## src/rtl/imem_loader.sv

```systemverilog
// Byte-stream loader for instruction memory. Packs incoming bytes big-endian into
// 32-bit words (first byte in the MSB lane) and issues one word write per word,
// starting at a word-aligned base address.
module imem_loader #(
    parameter int unsigned WIDTH = 8,
    parameter int unsigned PC    = 32,
    parameter int unsigned DEPTH = 1024
) (
    input  logic               i_clk,
    input  logic               i_rst_n,
    input  logic               i_start,
    input  logic [PC-1:0]      i_base_addr,
    input  logic [PC-1:0]      i_byte_count,
    input  logic               i_in_valid,
    input  logic [WIDTH-1:0]   i_in_data,
    output logic               o_in_ready,
    output logic               o_wr_en,
    output logic [PC-1:0]      o_wr_addr,
    output logic [4*WIDTH-1:0] o_wr_data,
    output logic               o_busy,
    output logic               o_done,
    output logic               o_error
);

    localparam int unsigned WordW = 4 * WIDTH;
    localparam int unsigned SumW  = PC + 1;

    typedef enum logic [1:0] {StIdle, StRecv, StWrite, StDone} state_e;

    state_e            r_state;
    logic [WordW-1:0]  r_buf;
    logic [1:0]        r_idx;
    logic [PC-1:0]     r_remaining;
    logic [PC-1:0]     r_addr;
    logic              r_wr_en;
    logic [PC-1:0]     r_wr_addr;
    logic [WordW-1:0]  r_wr_data;
    logic              r_error;

    state_e            w_state_d;
    logic [WordW-1:0]  w_buf_d;
    logic [1:0]        w_idx_d;
    logic [PC-1:0]     w_remaining_d;
    logic [PC-1:0]     w_addr_d;
    logic              w_wr_en_d;
    logic [PC-1:0]     w_wr_addr_d;
    logic [WordW-1:0]  w_wr_data_d;
    logic              w_error_d;

    logic [SumW-1:0]   w_end_addr;
    logic              w_params_bad;

    // Extra bit on the end address so base+count can never wrap past DEPTH.
    assign w_end_addr   = {1'b0, i_base_addr} + {1'b0, i_byte_count};
    assign w_params_bad = (i_base_addr[1:0] != 2'b00) || (w_end_addr > SumW'(DEPTH));

    // Next-state and datapath decode for the load sequence.
    always_comb begin
        w_state_d     = r_state;
        w_buf_d       = r_buf;
        w_idx_d       = r_idx;
        w_remaining_d = r_remaining;
        w_addr_d      = r_addr;
        w_wr_en_d     = 1'b0;
        w_wr_addr_d   = r_wr_addr;
        w_wr_data_d   = r_wr_data;
        w_error_d     = r_error;

        unique case (r_state)
            StIdle: begin
                if (i_start) begin
                    if (w_params_bad) begin
                        w_error_d = 1'b1;
                    end else if (i_byte_count == '0) begin
                        w_error_d = 1'b0;
                        w_state_d = StDone;
                    end else begin
                        w_error_d     = 1'b0;
                        w_addr_d      = i_base_addr;
                        w_remaining_d = i_byte_count;
                        w_buf_d       = '0;
                        w_idx_d       = 2'd0;
                        w_state_d     = StRecv;
                    end
                end
            end
            StRecv: begin
                if (i_in_valid) begin
                    unique case (r_idx)
                        2'd0: w_buf_d[WordW-1 -: WIDTH]     = i_in_data;
                        2'd1: w_buf_d[3*WIDTH-1 -: WIDTH]   = i_in_data;
                        2'd2: w_buf_d[2*WIDTH-1 -: WIDTH]   = i_in_data;
                        2'd3: w_buf_d[WIDTH-1 -: WIDTH]     = i_in_data;
                        default: w_buf_d = r_buf;
                    endcase
                    w_idx_d       = r_idx + 2'd1;
                    w_remaining_d = r_remaining - PC'(1);
                    // Load the write port now so the strobe is registered yet lands
                    // in the WRITE cycle itself.
                    if ((r_idx == 2'd3) || (r_remaining == PC'(1))) begin
                        w_state_d   = StWrite;
                        w_wr_en_d   = 1'b1;
                        w_wr_addr_d = r_addr;
                        w_wr_data_d = w_buf_d;
                    end
                end
            end
            StWrite: begin
                w_addr_d  = r_addr + PC'(4);
                w_buf_d   = '0;
                w_idx_d   = 2'd0;
                w_state_d = (r_remaining == '0) ? StDone : StRecv;
            end
            StDone: begin
                w_state_d = StIdle;
            end
            default: begin
                w_state_d = StIdle;
            end
        endcase
    end

    // State and datapath registers with synchronous active-low reset.
    always_ff @(posedge i_clk) begin
        if (!i_rst_n) begin
            r_state     <= StIdle;
            r_buf       <= '0;
            r_idx       <= 2'd0;
            r_remaining <= '0;
            r_addr      <= '0;
            r_wr_en     <= 1'b0;
            r_wr_addr   <= '0;
            r_wr_data   <= '0;
            r_error     <= 1'b0;
        end else begin
            r_state     <= w_state_d;
            r_buf       <= w_buf_d;
            r_idx       <= w_idx_d;
            r_remaining <= w_remaining_d;
            r_addr      <= w_addr_d;
            r_wr_en     <= w_wr_en_d;
            r_wr_addr   <= w_wr_addr_d;
            r_wr_data   <= w_wr_data_d;
            r_error     <= w_error_d;
        end
    end

    // Status outputs decoded straight from the state register.
    always_comb begin
        o_in_ready = (r_state == StRecv);
        o_busy     = (r_state == StRecv) || (r_state == StWrite);
        o_done     = (r_state == StDone);
        o_wr_en    = r_wr_en;
        o_wr_addr  = r_wr_addr;
        o_wr_data  = r_wr_data;
        o_error    = r_error;
    end

endmodule

```

## config.mk

```make
export PLATFORM = asap7
export DESIGN_NAME = imem_loader
export DESIGN_NICKNAME = d
export VERILOG_FILES = /design/src/rtl/imem_loader.sv
export SDC_FILE = /design/constraint.sdc
export NUM_CORES = 1
export LEC_CHECK = 0
export BUFFER_PORTS_ARGS = -buffer_cell BUFx2_ASAP7_75t_R
export CORE_MARGIN = 1.2
export CORE_UTILIZATION = 59
export CORNER = WC
export DETAILED_ROUTE_END_ITERATION = 10
export PLACE_DENSITY = 0.9
export SYNTH_ARGS = -nofsm -noshare
export SYNTH_HDL_FRONTEND = slang
export SYNTH_SLANG_ARGS = --single-unit
```

## constraint.sdc

```tcl
# times in ps, capacitances in fF
create_clock -name i_clk -period 896 [get_ports i_clk]
set_input_delay 44.8 -clock i_clk [delete_from_list [all_inputs] [get_ports i_clk]]
set_output_delay 44.8 -clock i_clk [all_outputs]
set_load 5 [all_outputs]
```

======== After elaboration in Yosys (flattened, before gate mapping) ========
Cells that the tools add are included.
word-level totals
  logic and storage cells ................. 76
  RAM bits ................................ 0
  bits in registers ....................... 166
  latch bits .............................. 0
  ROM bits ................................ 0
  input bits .............................. 76
  output and inout bits ................... 69
  memories ................................ 0
operators by class
  shift operators ......................... 0
  magnitude comparators ................... 1
  add/sub/neg operators ................... 4
  bitwise logic cells ..................... 0
  equal/unequal tests ..................... 12
  mux-type cells .......................... 32
  multipliers ............................. 0
  reduce and logical (&&, ||, !) cells .... 18
  divide/modulo/power cells ............... 0
operator list
  cell                                                             number
  two-way mux 32 bit                                               11
  one-hot mux 32 bit (2 select lines)                              2
  one-hot mux 32 bit (3 select lines)                              1
  zero test 32 bit                                                 2
  adder 32 x 32 -> 33 bit                                          1
  greater-than comparator 33 x 11 -> 1 bit, second input constant  1
  adder 32 x 3 -> 32 bit, second input constant                    1
  equality test 32 x 1 -> 1 bit, second input constant             1
  two-way mux 8 bit                                                4
  subtractor 32 x 1 -> 32 bit, second input constant               1
  two-way mux 2 bit                                                10
  AND reduction 5 bit                                              2
  equality test 2 bit, second input constant                       4
  inequality test 2 bit, second input constant                     4
  one-hot mux 2 bit (4 select lines)                               1
  AND reduction 4 bit                                              2
  one-hot mux 2 bit (3 select lines)                               1
  AND reduction 3 bit                                              2
  nonzero test 2 bit                                               3
  equality test 2 x 1 -> 1 bit, second input constant              2
  zero test 2 bit                                                  2
  logical OR 1 bit                                                 3
  nonzero test 3 bit                                               1
  adder 2 x 1 -> 2 bit, second input constant                      1
  other kinds (3)                                                  4

======== Longest topological paths before layout ========
Gate-level depths: netlist of the first run.
  depth in word-level cells ............... 6
  mapped depth ............................ 16
  mapped depth without buffers ............ 11

======== Least setup slack after synthesis of the first run ========
Ideal clock, no wire load.
  path kind ............................... flip-flop to flip-flop
  from .................................... reg r_addr[2]
  to ...................................... reg r_addr[31]
  data required time ...................... 868.3 ps
  library setup time ...................... 27.7 ps
  data arrival time ....................... 753.6 ps
  cell stages (with the launch flop) ...... 12
  clock period less this slack ............ 781.3 ps
  buffers on the path ..................... 0
  path slack .............................. 114.7 ps
  cell sequence ........................... DFFHQNx1 > OR5x1 > OR5x1 > OR4x1 > OR5x1 > OR2x2 > OR3x1 > OR3x1 > OR3x1 > INVx1 > AND5x1 > OR2x2
on the way
  longest elaborated chain between the ends .. 2
ends and longest elaborated chain
  element                              RTL line  text
  from (decl)                          34        logic [PC-1:0] r_addr;
  from (signal assigned)               140       r_addr <= w_addr_d;
  adder 32 x 3 -> 32 bit               109       w_addr_d = r_addr + PC'(4);
  one-hot mux 32 bit (2 select lines)  69        unique case (r_state)
No other way between the ends.
A chain may end at the register's enable or synchronous reset.

======== Worst setup path in the final report of the first run ========
Same ends and word-level chain as after synthesis.

==> impl_metrics.env, run 1 <==
export IMPL_outcome="complete, no violations"
export IMPL_yosysUniqueCellTypes=39
export IMPL_p_leak_nw=2690
export IMPL_grt_pass1_vias=13600
export IMPL_io_buffer_count=144
export IMPL_cts_max_path_buffers=2
export IMPL_clkTransAtPathRegs_ps=26
export IMPL_finalClockSkew_ps=10.5
export IMPL_max_freq_mhz=1200
export IMPL_critical_path_cell_count=11
export IMPL_cts_sinks=166
export IMPL_cpMaxStageDelayCell="OR5x1"
export IMPL_holdPathStages=4
export IMPL_cpPeakStageDelay_ps=108
export IMPL_cp_required_ps=1002
export IMPL_fin_ws_ps=60.6
export IMPL_top_layer="M6"
export IMPL_net_switching_power_mw=0.124
export IMPL_drv_slew=0
export IMPL_multi_input_area_sq_um=123
export IMPL_clock_latency_ps=130
export IMPL_routed_wl_m3_um=2080
export IMPL_synth_largest_area_cell="DFFHQNx1"
export IMPL_dieArea_sq_um=423
export IMPL_vias=15500
export IMPL_layout_cells_non_filler=1815
export IMPL_avgSynthCellArea_sq_um=0.114
export IMPL_wl_m4_um=585
export IMPL_maxSlewHeadroom_pct=22.2
export IMPL_synth_ff_type="DFFHQNx1"
export IMPL_wire_per_inst_um=2.39
export IMPL_hold_violations=0
export IMPL_p_comb_share_pct=22.3
export IMPL_finalCritPeriodShare_pct=93.2
export IMPL_syn_area_sq_um=195
export IMPL_cts_setup_buffers=0
export IMPL_cts_max_level=4
export IMPL_cts_resized=0
export IMPL_peakVddDrop_mv=1.08
export IMPL_layout_commonest_cell="AO21x1"
export IMPL_seq_area_frac_synth_pct=24.9
export IMPL_cap_violations=0
export IMPL_synth_area_top_cells="DFFHQNx1 (25%), AO21x1 (9.8%), BUFx2 (7.5%)"
export IMPL_power_mw=0.423
export IMPL_mostFrequentLayoutCells="AO21x1 (216), BUFx2 (166), DFFHQNx1 (164), INVx1 (158), AND2x2 (121)"
export IMPL_drt_iter0_markers=460
export IMPL_finalSetupViolCount=0
export IMPL_synthCells=1702
export IMPL_critPathMaxFanout=6
export IMPL_drcViolationCount=0
export IMPL_critPathLaunchType="register"
export IMPL_worst_path_buf_inv=1
export IMPL_rsz0062_at_grt="false"
export IMPL_regArea_sq_um=48.4
export IMPL_place_worst_setup_slack_ps=70.3
export IMPL_drtPass1Iterations=4
export IMPL_clockRootBuffer="BUFx4"
export IMPL_grt_usage_pct=11.9
export IMPL_yosysWarnings=1
export IMPL_hpwlAfterDp_um=3260
export IMPL_synth_fp_nets=1778
export IMPL_period_needed_ps=835
export IMPL_grt_pass1_wl_um=6730
export IMPL_min_path_type="in2reg"
export IMPL_switching_share_pct=29.4
export IMPL_core_area_sq_um=322
export IMPL_rows=66
export IMPL_async_flop_share_pct=0
export IMPL_cts_buffers=17
export IMPL_antenna_cells=0
export IMPL_ys_seq_elements=166
export IMPL_grt_max_degree=100
export IMPL_r2r_cells=11
export IMPL_cp_top_family="simple AND/OR/NAND/NOR gates"
export IMPL_wl_m2_um=1480
export IMPL_final_net_count=1746
export IMPL_pwr_share_clk_pct=36.7
export IMPL_drive_gt1_share_pct=38.8
export IMPL_gp_congestion=0.711
export IMPL_finalHoldWorstSlack_ps=13.0
export IMPL_area_growth_pct=3.57
export IMPL_tns_ps=0
export IMPL_cts_tree="built"
export IMPL_die_x_um=20.6
export IMPL_arrival_ps=941
export IMPL_start_util_pct=60.4
export IMPL_io_pins=145
export IMPL_fillers=1673
export IMPL_seqPwrFrac_pct=41.0
export IMPL_intPower_mw=0.295
export IMPL_power_density_nw_per_um2=2100
export IMPL_worstPathCellList="OR5x1, OR5x1, OR4x1, OR5x1, OR2x2, OR3x1, OR3x1, OR3x1, INVx1, AND5x1, OR2x2"
export IMPL_ant_nets=0
export IMPL_worst_pin_slew_ps=249
export IMPL_yosys_area_top_type_share_pct=24.9
export IMPL_dp_cells=1772
export IMPL_critPathKind="reg2reg"
export IMPL_overflow=0
export IMPL_drt_total_wl_um=4350
export IMPL_vias_per_cell=8.54
export IMPL_fp_dieH_um=20.6
export IMPL_endpoint_kind="register"
==> final cells by class <==
type	count	area share (%)
multi-input combinational	1156	60.8
sequential	166	24.0
timing repair buffer	171	6.30
inverter	158	3.43
tap	132	1.91
clock buffer	18	1.89
clock inverter	14	1.60
==> synthesized netlist by cell type, drive strengths merged (20+ instances only) <==
library cell	n
AND2	121
AND3	92
AND4	65
AO21	219
AO32	43
AOI21	46
BUF	222
DFFHQN	166
INV	158
NAND2	25
NOR2	57
OA21	108
OA211	82
OR2	34
OR3	33
OR4	20
OR5	20
XNOR2	22
XOR2	36
==> worst paths after layout <==
path                                from                        end  slack, ps
hold reg to reg   r_addr[1]$_SDFFE_PN0P_  o_wr_addr[1]$_SDFFE_PN0P_        104
hold / removal            i_base_addr[5]     r_addr[5]$_SDFFE_PN0P_         13
setup / recovery  r_addr[2]$_SDFFE_PN0P_    r_addr[31]$_SDFFE_PN0P_         61
setup reg to reg  r_addr[2]$_SDFFE_PN0P_    r_addr[31]$_SDFFE_PN0P_         61
==> worst register-to-register path, stage by stage, from the launching register on <==
cell,delay (ps)
DFFHQNx1,104
OR5x1,90
OR5x1,108
OR4x1,81
OR5x1,85
OR2x2,48
OR3x1,64
OR3x1,63
OR3x1,59
INVx1,22
AND5x1,62
OR2x2,30
==> per-layer routing <==
layer	vias to the layer above	global-route usage (%)
M6	0	0
M3	1235	23.6
M4	156	2.84
M7	-	0
M1	5948	-
M2	8152	27.1
M5	2	4.05
==> power by group through the flow <==
stage / sequential, mW / combinational (mW) / clock [mW]
6_report: 0.173 / 0.0944 / 0.155
5_1_grt: 0.173 / 0.0971 / 0.162
4_1_cts: 0.173 / 0.0929 / 0.156
3_5_place_dp: 0.179 / 0.0920 / 0
3_3_place_gp: 0.179 / 0.0910 / 0
2_1_floorplan: 0.179 / 0.0774 / 0
==> what timing repair did <==
action	in CTS	in global routing
endpoints found under the setup margin	0	0
hold buffers	10	1
endpoints found under the hold margin	34	1
==> cells by family (layout without fill, tap and decap cells) <==
kind of cell / after synthesis / in the layout / share of synthesized area, %
xor gates and xnor gates: 58 / 58 / 4.78
buffers and inverters: 380 / 361 / 12.1
AOI/OAI and AO/OA: 590 / 590 / 33.4
adders and majority gates: 15 / 15 / 1.01
DFF: 166 / 166 / 24.9
and+or+nand+nor: 493 / 493 / 23.8
==> through the flow <==
stage	instance area, sq um	utilization, %
2_1_floorplan	195	-
3_3_place_gp	194	60.1
3_5_place_dp	194	60.1
4_1_cts	201	62.5
5_1_grt	202	62.5
6_report	202	62.5
==> flip-flops by register name (all words and copies together) (netlist names) <==
name / cells
r_state: 2
r_buf: 32
r_addr: 32
o_wr_addr: 32
o_wr_data: 32
r_idx: 2
r_remaining: 32
o_wr_en: 1
o_error: 1
Power figures use the tool's default switching activity.
==> run 2: changes to the inputs <==
Settings changed: CTS_BUF_LIST from default to BUFx4_ASAP7_75t_R BUFx8_ASAP7_75t_R.
==> impl_metrics.env, run 2 (synthesized netlist as in run 1, its figures left out) <==
export IMPL_finalClockSkew_ps=9.24
export IMPL_peakVddDrop_mv=0.854
export IMPL_clockRootBuffer="BUFx4"
export IMPL_cts_resized=0
export IMPL_r2r_setup_slack_ps=63
export IMPL_cts_setup_buffers=0
export IMPL_tns_ps=0
export IMPL_vias_per_cell=8.51
export IMPL_worst_path_buf_inv=1
export IMPL_cp_top_family="simple AND/OR/NAND/NOR gates"
export IMPL_drt_iter0_markers=442
export IMPL_min_path_type="in2reg"
export IMPL_die_x_um=20.6
export IMPL_mostFrequentLayoutCells="AO21x1 (216), BUFx2 (165), DFFHQNx1 (164), INVx1 (158), AND2x2 (121)"
export IMPL_net_switching_power_mw=0.122
export IMPL_critPathKind="reg2reg"
export IMPL_finalHoldWorstSlack_ps=14.3
export IMPL_critPathMaxFanout=6
export IMPL_fp_dieH_um=20.6
export IMPL_grt_max_degree=100
export IMPL_io_buffer_count=144
export IMPL_cpPeakStageDelay_ps=108
export IMPL_drt_total_wl_um=4330
export IMPL_clock_latency_ps=122
export IMPL_layout_commonest_cell="AO21x1"
export IMPL_start_util_pct=60.4
export IMPL_final_net_count=1745
export IMPL_finalCritPeriodShare_pct=93.0
export IMPL_wire_per_inst_um=2.38
export IMPL_clkTransAtPathRegs_ps=29
export IMPL_cts_max_level=4
export IMPL_overflow=0
export IMPL_switching_share_pct=30.6
export IMPL_worst_pin_slew_ps=246
export IMPL_hold_violations=0
export IMPL_worstPathCellList="OR5x1, OR5x1, OR4x1, OR5x1, OR2x2, OR3x1, OR3x1, OR3x1, INVx1, AND5x1, OR2x2"
export IMPL_max_freq_mhz=1200
export IMPL_critPathLaunchType="register"
export IMPL_cp_required_ps=995
export IMPL_area_growth_pct=3.12
export IMPL_routed_wl_m3_um=2080
export IMPL_io_pins=145
export IMPL_drive_gt1_share_pct=38.8
export IMPL_maxSlewHeadroom_pct=23.1
export IMPL_hpwlAfterDp_um=3260
export IMPL_outcome="complete, no violations"
export IMPL_finalSetupViolCount=0
export IMPL_pwr_share_clk_pct=33.0
export IMPL_cpMaxStageDelayCell="OR5x1"
export IMPL_endpoint_kind="register"
export IMPL_cts_tree="built"
export IMPL_arrival_ps=932
export IMPL_rows=66
export IMPL_wl_m2_um=1490
export IMPL_antenna_cells=0
export IMPL_dieArea_sq_um=423
export IMPL_cts_max_path_buffers=2
export IMPL_drtPass1Iterations=4
export IMPL_intPower_mw=0.274
export IMPL_p_leak_nw=2660
export IMPL_p_comb_share_pct=23.7
export IMPL_period_needed_ps=833
export IMPL_seqPwrFrac_pct=43.3
export IMPL_wl_m4_um=553
export IMPL_rsz0062_at_grt="false"
export IMPL_ctsHoldBuffers=7
export IMPL_ant_nets=0
export IMPL_core_area_sq_um=322
export IMPL_vias=15400
export IMPL_grt_pass1_vias=13600
export IMPL_drv_slew=0
export IMPL_gp_congestion=0.711
export IMPL_cap_violations=0
export IMPL_cts_sinks=166
export IMPL_grt_usage_pct=11.8
export IMPL_drcViolationCount=0
export IMPL_grt_pass1_wl_um=6720
export IMPL_power_density_nw_per_um2=1990
export IMPL_cts_buffers=17
==> run 2: metrics by stage <==
stage | setup WS, ps | utilization, % | cells | cell area (sq um) | total power [mW]
floorplan | 115 | - | 1702 | 195 | 0.257
global placement | 75.6 | 60.1 | 1772 | 194 | 0.270
detailed placement | 70.3 | 60.1 | 1772 | 194 | 0.271
CTS | 70.0 | 62.2 | 1811 | 200 | 0.398
global route | 45.5 | 62.3 | 1814 | 201 | 0.408
finish | 62.8 | 62.3 | 1814 | 201 | 0.399
==> run 2: final cells by class <==
type / instances / area (sq um)
tap: 132 / 3.85
clock inverter: 15 / 3.31
clock buffer: 17 / 2.90
timing repair buffer: 170 / 12.6
inverter: 158 / 6.91
sequential: 166 / 48.4
multi-input combinational: 1156 / 123
fill: 1689 / 122
==> run 2: path summary, 6_finish.rpt <==
check	from	end	cells past startpoint
worst max-delay path	r_addr[2]$_SDFFE_PN0P_	r_addr[31]$_SDFFE_PN0P_	11
worst min-delay path	i_start	o_error$_SDFFE_PN0P_	4
worst max register to register	r_addr[2]$_SDFFE_PN0P_	r_addr[31]$_SDFFE_PN0P_	11
worst min register to register	r_addr[29]$_SDFFE_PN0P_	r_addr[29]$_SDFFE_PN0P_	3
==> run 2: worst reg2reg max path: cells and delay by family, from the launching register on <==
| family | cells | stage delay (ps) |
|---|---|---|
| simple gates | 10 | 686 |
| flops | 1 | 105 |
| buf+inv | 1 | 22 |
==> run 2: layer usage <==
metal	part of all wire (%)	up-vias	global-route usage, %
M6	0.14	0	0
M4	13	162	2.93
M3	48	1199	23.6
M2	34	8120	27.1
M7	0	-	0
M1	-	5946	-
M5	4.5	2	3.77
==> run 2: power by group through the flow <==
stage	Clock (mW)	Combinational (mW)	Sequential (mW)
finish	0.132	0.0944	0.173
global route	0.138	0.0970	0.173
CTS	0.133	0.0927	0.173
detailed placement	0	0.0920	0.179
global placement	0	0.0910	0.179
floorplan	0	0.0774	0.179
==> run 3: changes to the inputs <==
Clock period 896 ps to 930 ps, I/O delays scaled along.
==> impl_metrics.env, run 3 (synthesized netlist as in run 1, its figures left out) <==
export IMPL_power_density_nw_per_um2=1890
export IMPL_fp_dieH_um=20.6
export IMPL_clock_latency_ps=120
export IMPL_power_mw=0.373
export IMPL_min_path_type="in2reg"
export IMPL_die_x_um=20.6
export IMPL_r2r_setup_slack_ps=96
export IMPL_hold_violations=0
export IMPL_cp_top_family="simple AND/OR/NAND/NOR gates"
export IMPL_drt_iter0_markers=495
export IMPL_max_freq_mhz=1200
export IMPL_drt_total_wl_um=4340
export IMPL_peakVddDrop_mv=0.937
export IMPL_grt_usage_pct=12.0
export IMPL_cap_violations=0
export IMPL_cts_buffers=17
export IMPL_rsz0062_at_grt="false"
export IMPL_timing_rr_start="r_addr[2]$_SDFFE_PN0P_"
export IMPL_grt_max_degree=106
export IMPL_ant_nets=0
export IMPL_holdPathStages=3
export IMPL_critPathLaunch="r_addr[2]$_SDFFE_PN0P_"
export IMPL_cts_max_level=4
export IMPL_hpwlAfterDp_um=3270
export IMPL_switching_share_pct=28.9
export IMPL_clkTransAtPathRegs_ps=28
export IMPL_rows=66
export IMPL_endpoint_kind="register"
export IMPL_top_layer="M5"
export IMPL_grt_pass1_vias=13800
export IMPL_io_buffer_count=144
export IMPL_regArea_sq_um=48.4
export IMPL_vias_per_cell=8.60
export IMPL_start_util_pct=60.4
export IMPL_hold_path_startpoint="i_in_data[7]"
export IMPL_net_switching_power_mw=0.108
export IMPL_area_growth_pct=1.67
export IMPL_overflow=0
export IMPL_seqPwrFrac_pct=44.7
export IMPL_worstPathCellList="OR5x1, OR5x1, OR4x1, OR5x1, OR2x2, OR3x1, OR3x1, OR3x1, INVx1, AND5x1, OR2x2"
export IMPL_cp_required_ps=1028
export IMPL_routed_wl_m3_um=2130
export IMPL_worst_pin_slew_ps=261
export IMPL_cts_tree="built"
export IMPL_worst_path_buf_inv=1
export IMPL_multi_input_area_sq_um=123
export IMPL_dieArea_sq_um=423
export IMPL_wire_per_inst_um=2.41
export IMPL_place_area_sq_um=194
export IMPL_ctsHoldBuffers=1
export IMPL_p_comb_share_pct=24.3
export IMPL_finalHoldWorstSlack_ps=6.75
export IMPL_drive_gt1_share_pct=38.4
export IMPL_cts_resized=0
export IMPL_final_net_count=1735
export IMPL_drcViolationCount=0
export IMPL_fin_area_sq_um=198
export IMPL_vias=15500
export IMPL_grt_pass1_wl_um=6800
export IMPL_fin_ws_ps=95.9
export IMPL_clockRootBuffer="BUFx4"
export IMPL_wl_m4_um=555
export IMPL_fillers=1652
export IMPL_critPathKind="reg2reg"
export IMPL_finalCritPeriodShare_pct=89.7
export IMPL_critPathLaunchType="register"
export IMPL_finalSetupViolCount=0
export IMPL_mostFrequentLayoutCells="AO21x1 (216), DFFHQNx1 (164), INVx1 (158), BUFx2 (154), AND2x2 (121)"
export IMPL_cpMaxStageDelayCell="OR5x1"
export IMPL_outcome="complete, no violations"
export IMPL_cpPeakStageDelay_ps=108
export IMPL_layout_commonest_cell="AO21x1"
export IMPL_finalClockSkew_ps=8.13
export IMPL_timing_rr_end="r_addr[31]$_SDFFE_PN0P_"
export IMPL_critPathMaxFanout=6
export IMPL_p_leak_nw=2640
export IMPL_io_pins=145
export IMPL_antenna_cells=0
export IMPL_holdPathEnd="r_buf[23]$_SDFFE_PN0P_"
export IMPL_r2r_cells=11
export IMPL_period_needed_ps=834
export IMPL_pwr_share_clk_pct=31.0
export IMPL_gp_congestion=0.656
export IMPL_tns_ps=0
export IMPL_core_area_sq_um=322
export IMPL_intPower_mw=0.262
export IMPL_arrival_ps=932
export IMPL_drv_slew=0
export IMPL_cts_sinks=166
export IMPL_drtPass1Iterations=4
export IMPL_place_worst_setup_slack_ps=84.5
export IMPL_cts_max_path_buffers=2
export IMPL_wl_m2_um=1470
export IMPL_cts_setup_buffers=0
export IMPL_maxSlewHeadroom_pct=18.5
-- run 3: worst max-delay path by stage --
| stage | to | slack [ps] | cells past startpoint |
|---|---|---|---|
| CTS | r_addr[31]$_SDFFE_PN0P_ | 102 | 11 |
| global route | r_addr[31]$_SDFFE_PN0P_ | 75 | 11 |
| detailed placement | r_remaining[14]$_SDFFE_PN0P_ | 85 | 13 |
| global placement | r_remaining[27]$_SDFFE_PN0P_ | 100 | 14 |
| finish | r_addr[31]$_SDFFE_PN0P_ | 96 | 11 |
| floorplan | r_addr[31]$_SDFFE_PN0P_ | 149 | 11 |
-- run 3: area by class of cell --
cell class / count / share of cell area [%]
clock inverter: 13 / 0.508
timing repair buffer: 160 / 6.03
inverter: 158 / 3.49
multi-input combinational: 1156 / 62.0
tap: 132 / 1.95
sequential: 166 / 24.5
clock buffer: 18 / 1.55
-- run 3: layer usage --
| metal | GRT usage (%) | vias to the layer above |
|---|---|---|
| M7 | 0 | - |
| M3 | 24.2 | 1211 |
| M5 | 3.84 | 0 |
| M6 | 0 | 0 |
| M2 | 27.1 | 8208 |
| M1 | - | 5925 |
| M4 | 2.87 | 154 |
-- run 3: through the flow --
step	cells	util, %
global route	1803	61.4
floorplan	1702	-
finish	1803	61.4
detailed placement	1769	60.0
global placement	1769	60.0
CTS	1801	61.3
-- run 3: power groups by stage --
stage / clock [mW] / combinational [mW] / sequential, mW
detailed placement: 0 / 0.0889 / 0.173
global placement: 0 / 0.0879 / 0.173
CTS: 0.116 / 0.0892 / 0.167
global route: 0.121 / 0.0935 / 0.167
floorplan: 0 / 0.0747 / 0.173
finish: 0.116 / 0.0908 / 0.167
-- run 3: worst min-delay path, cell delays in order --
cell,delay (ps)
BUFx2,31
AND2x2,38
AO32x1,31
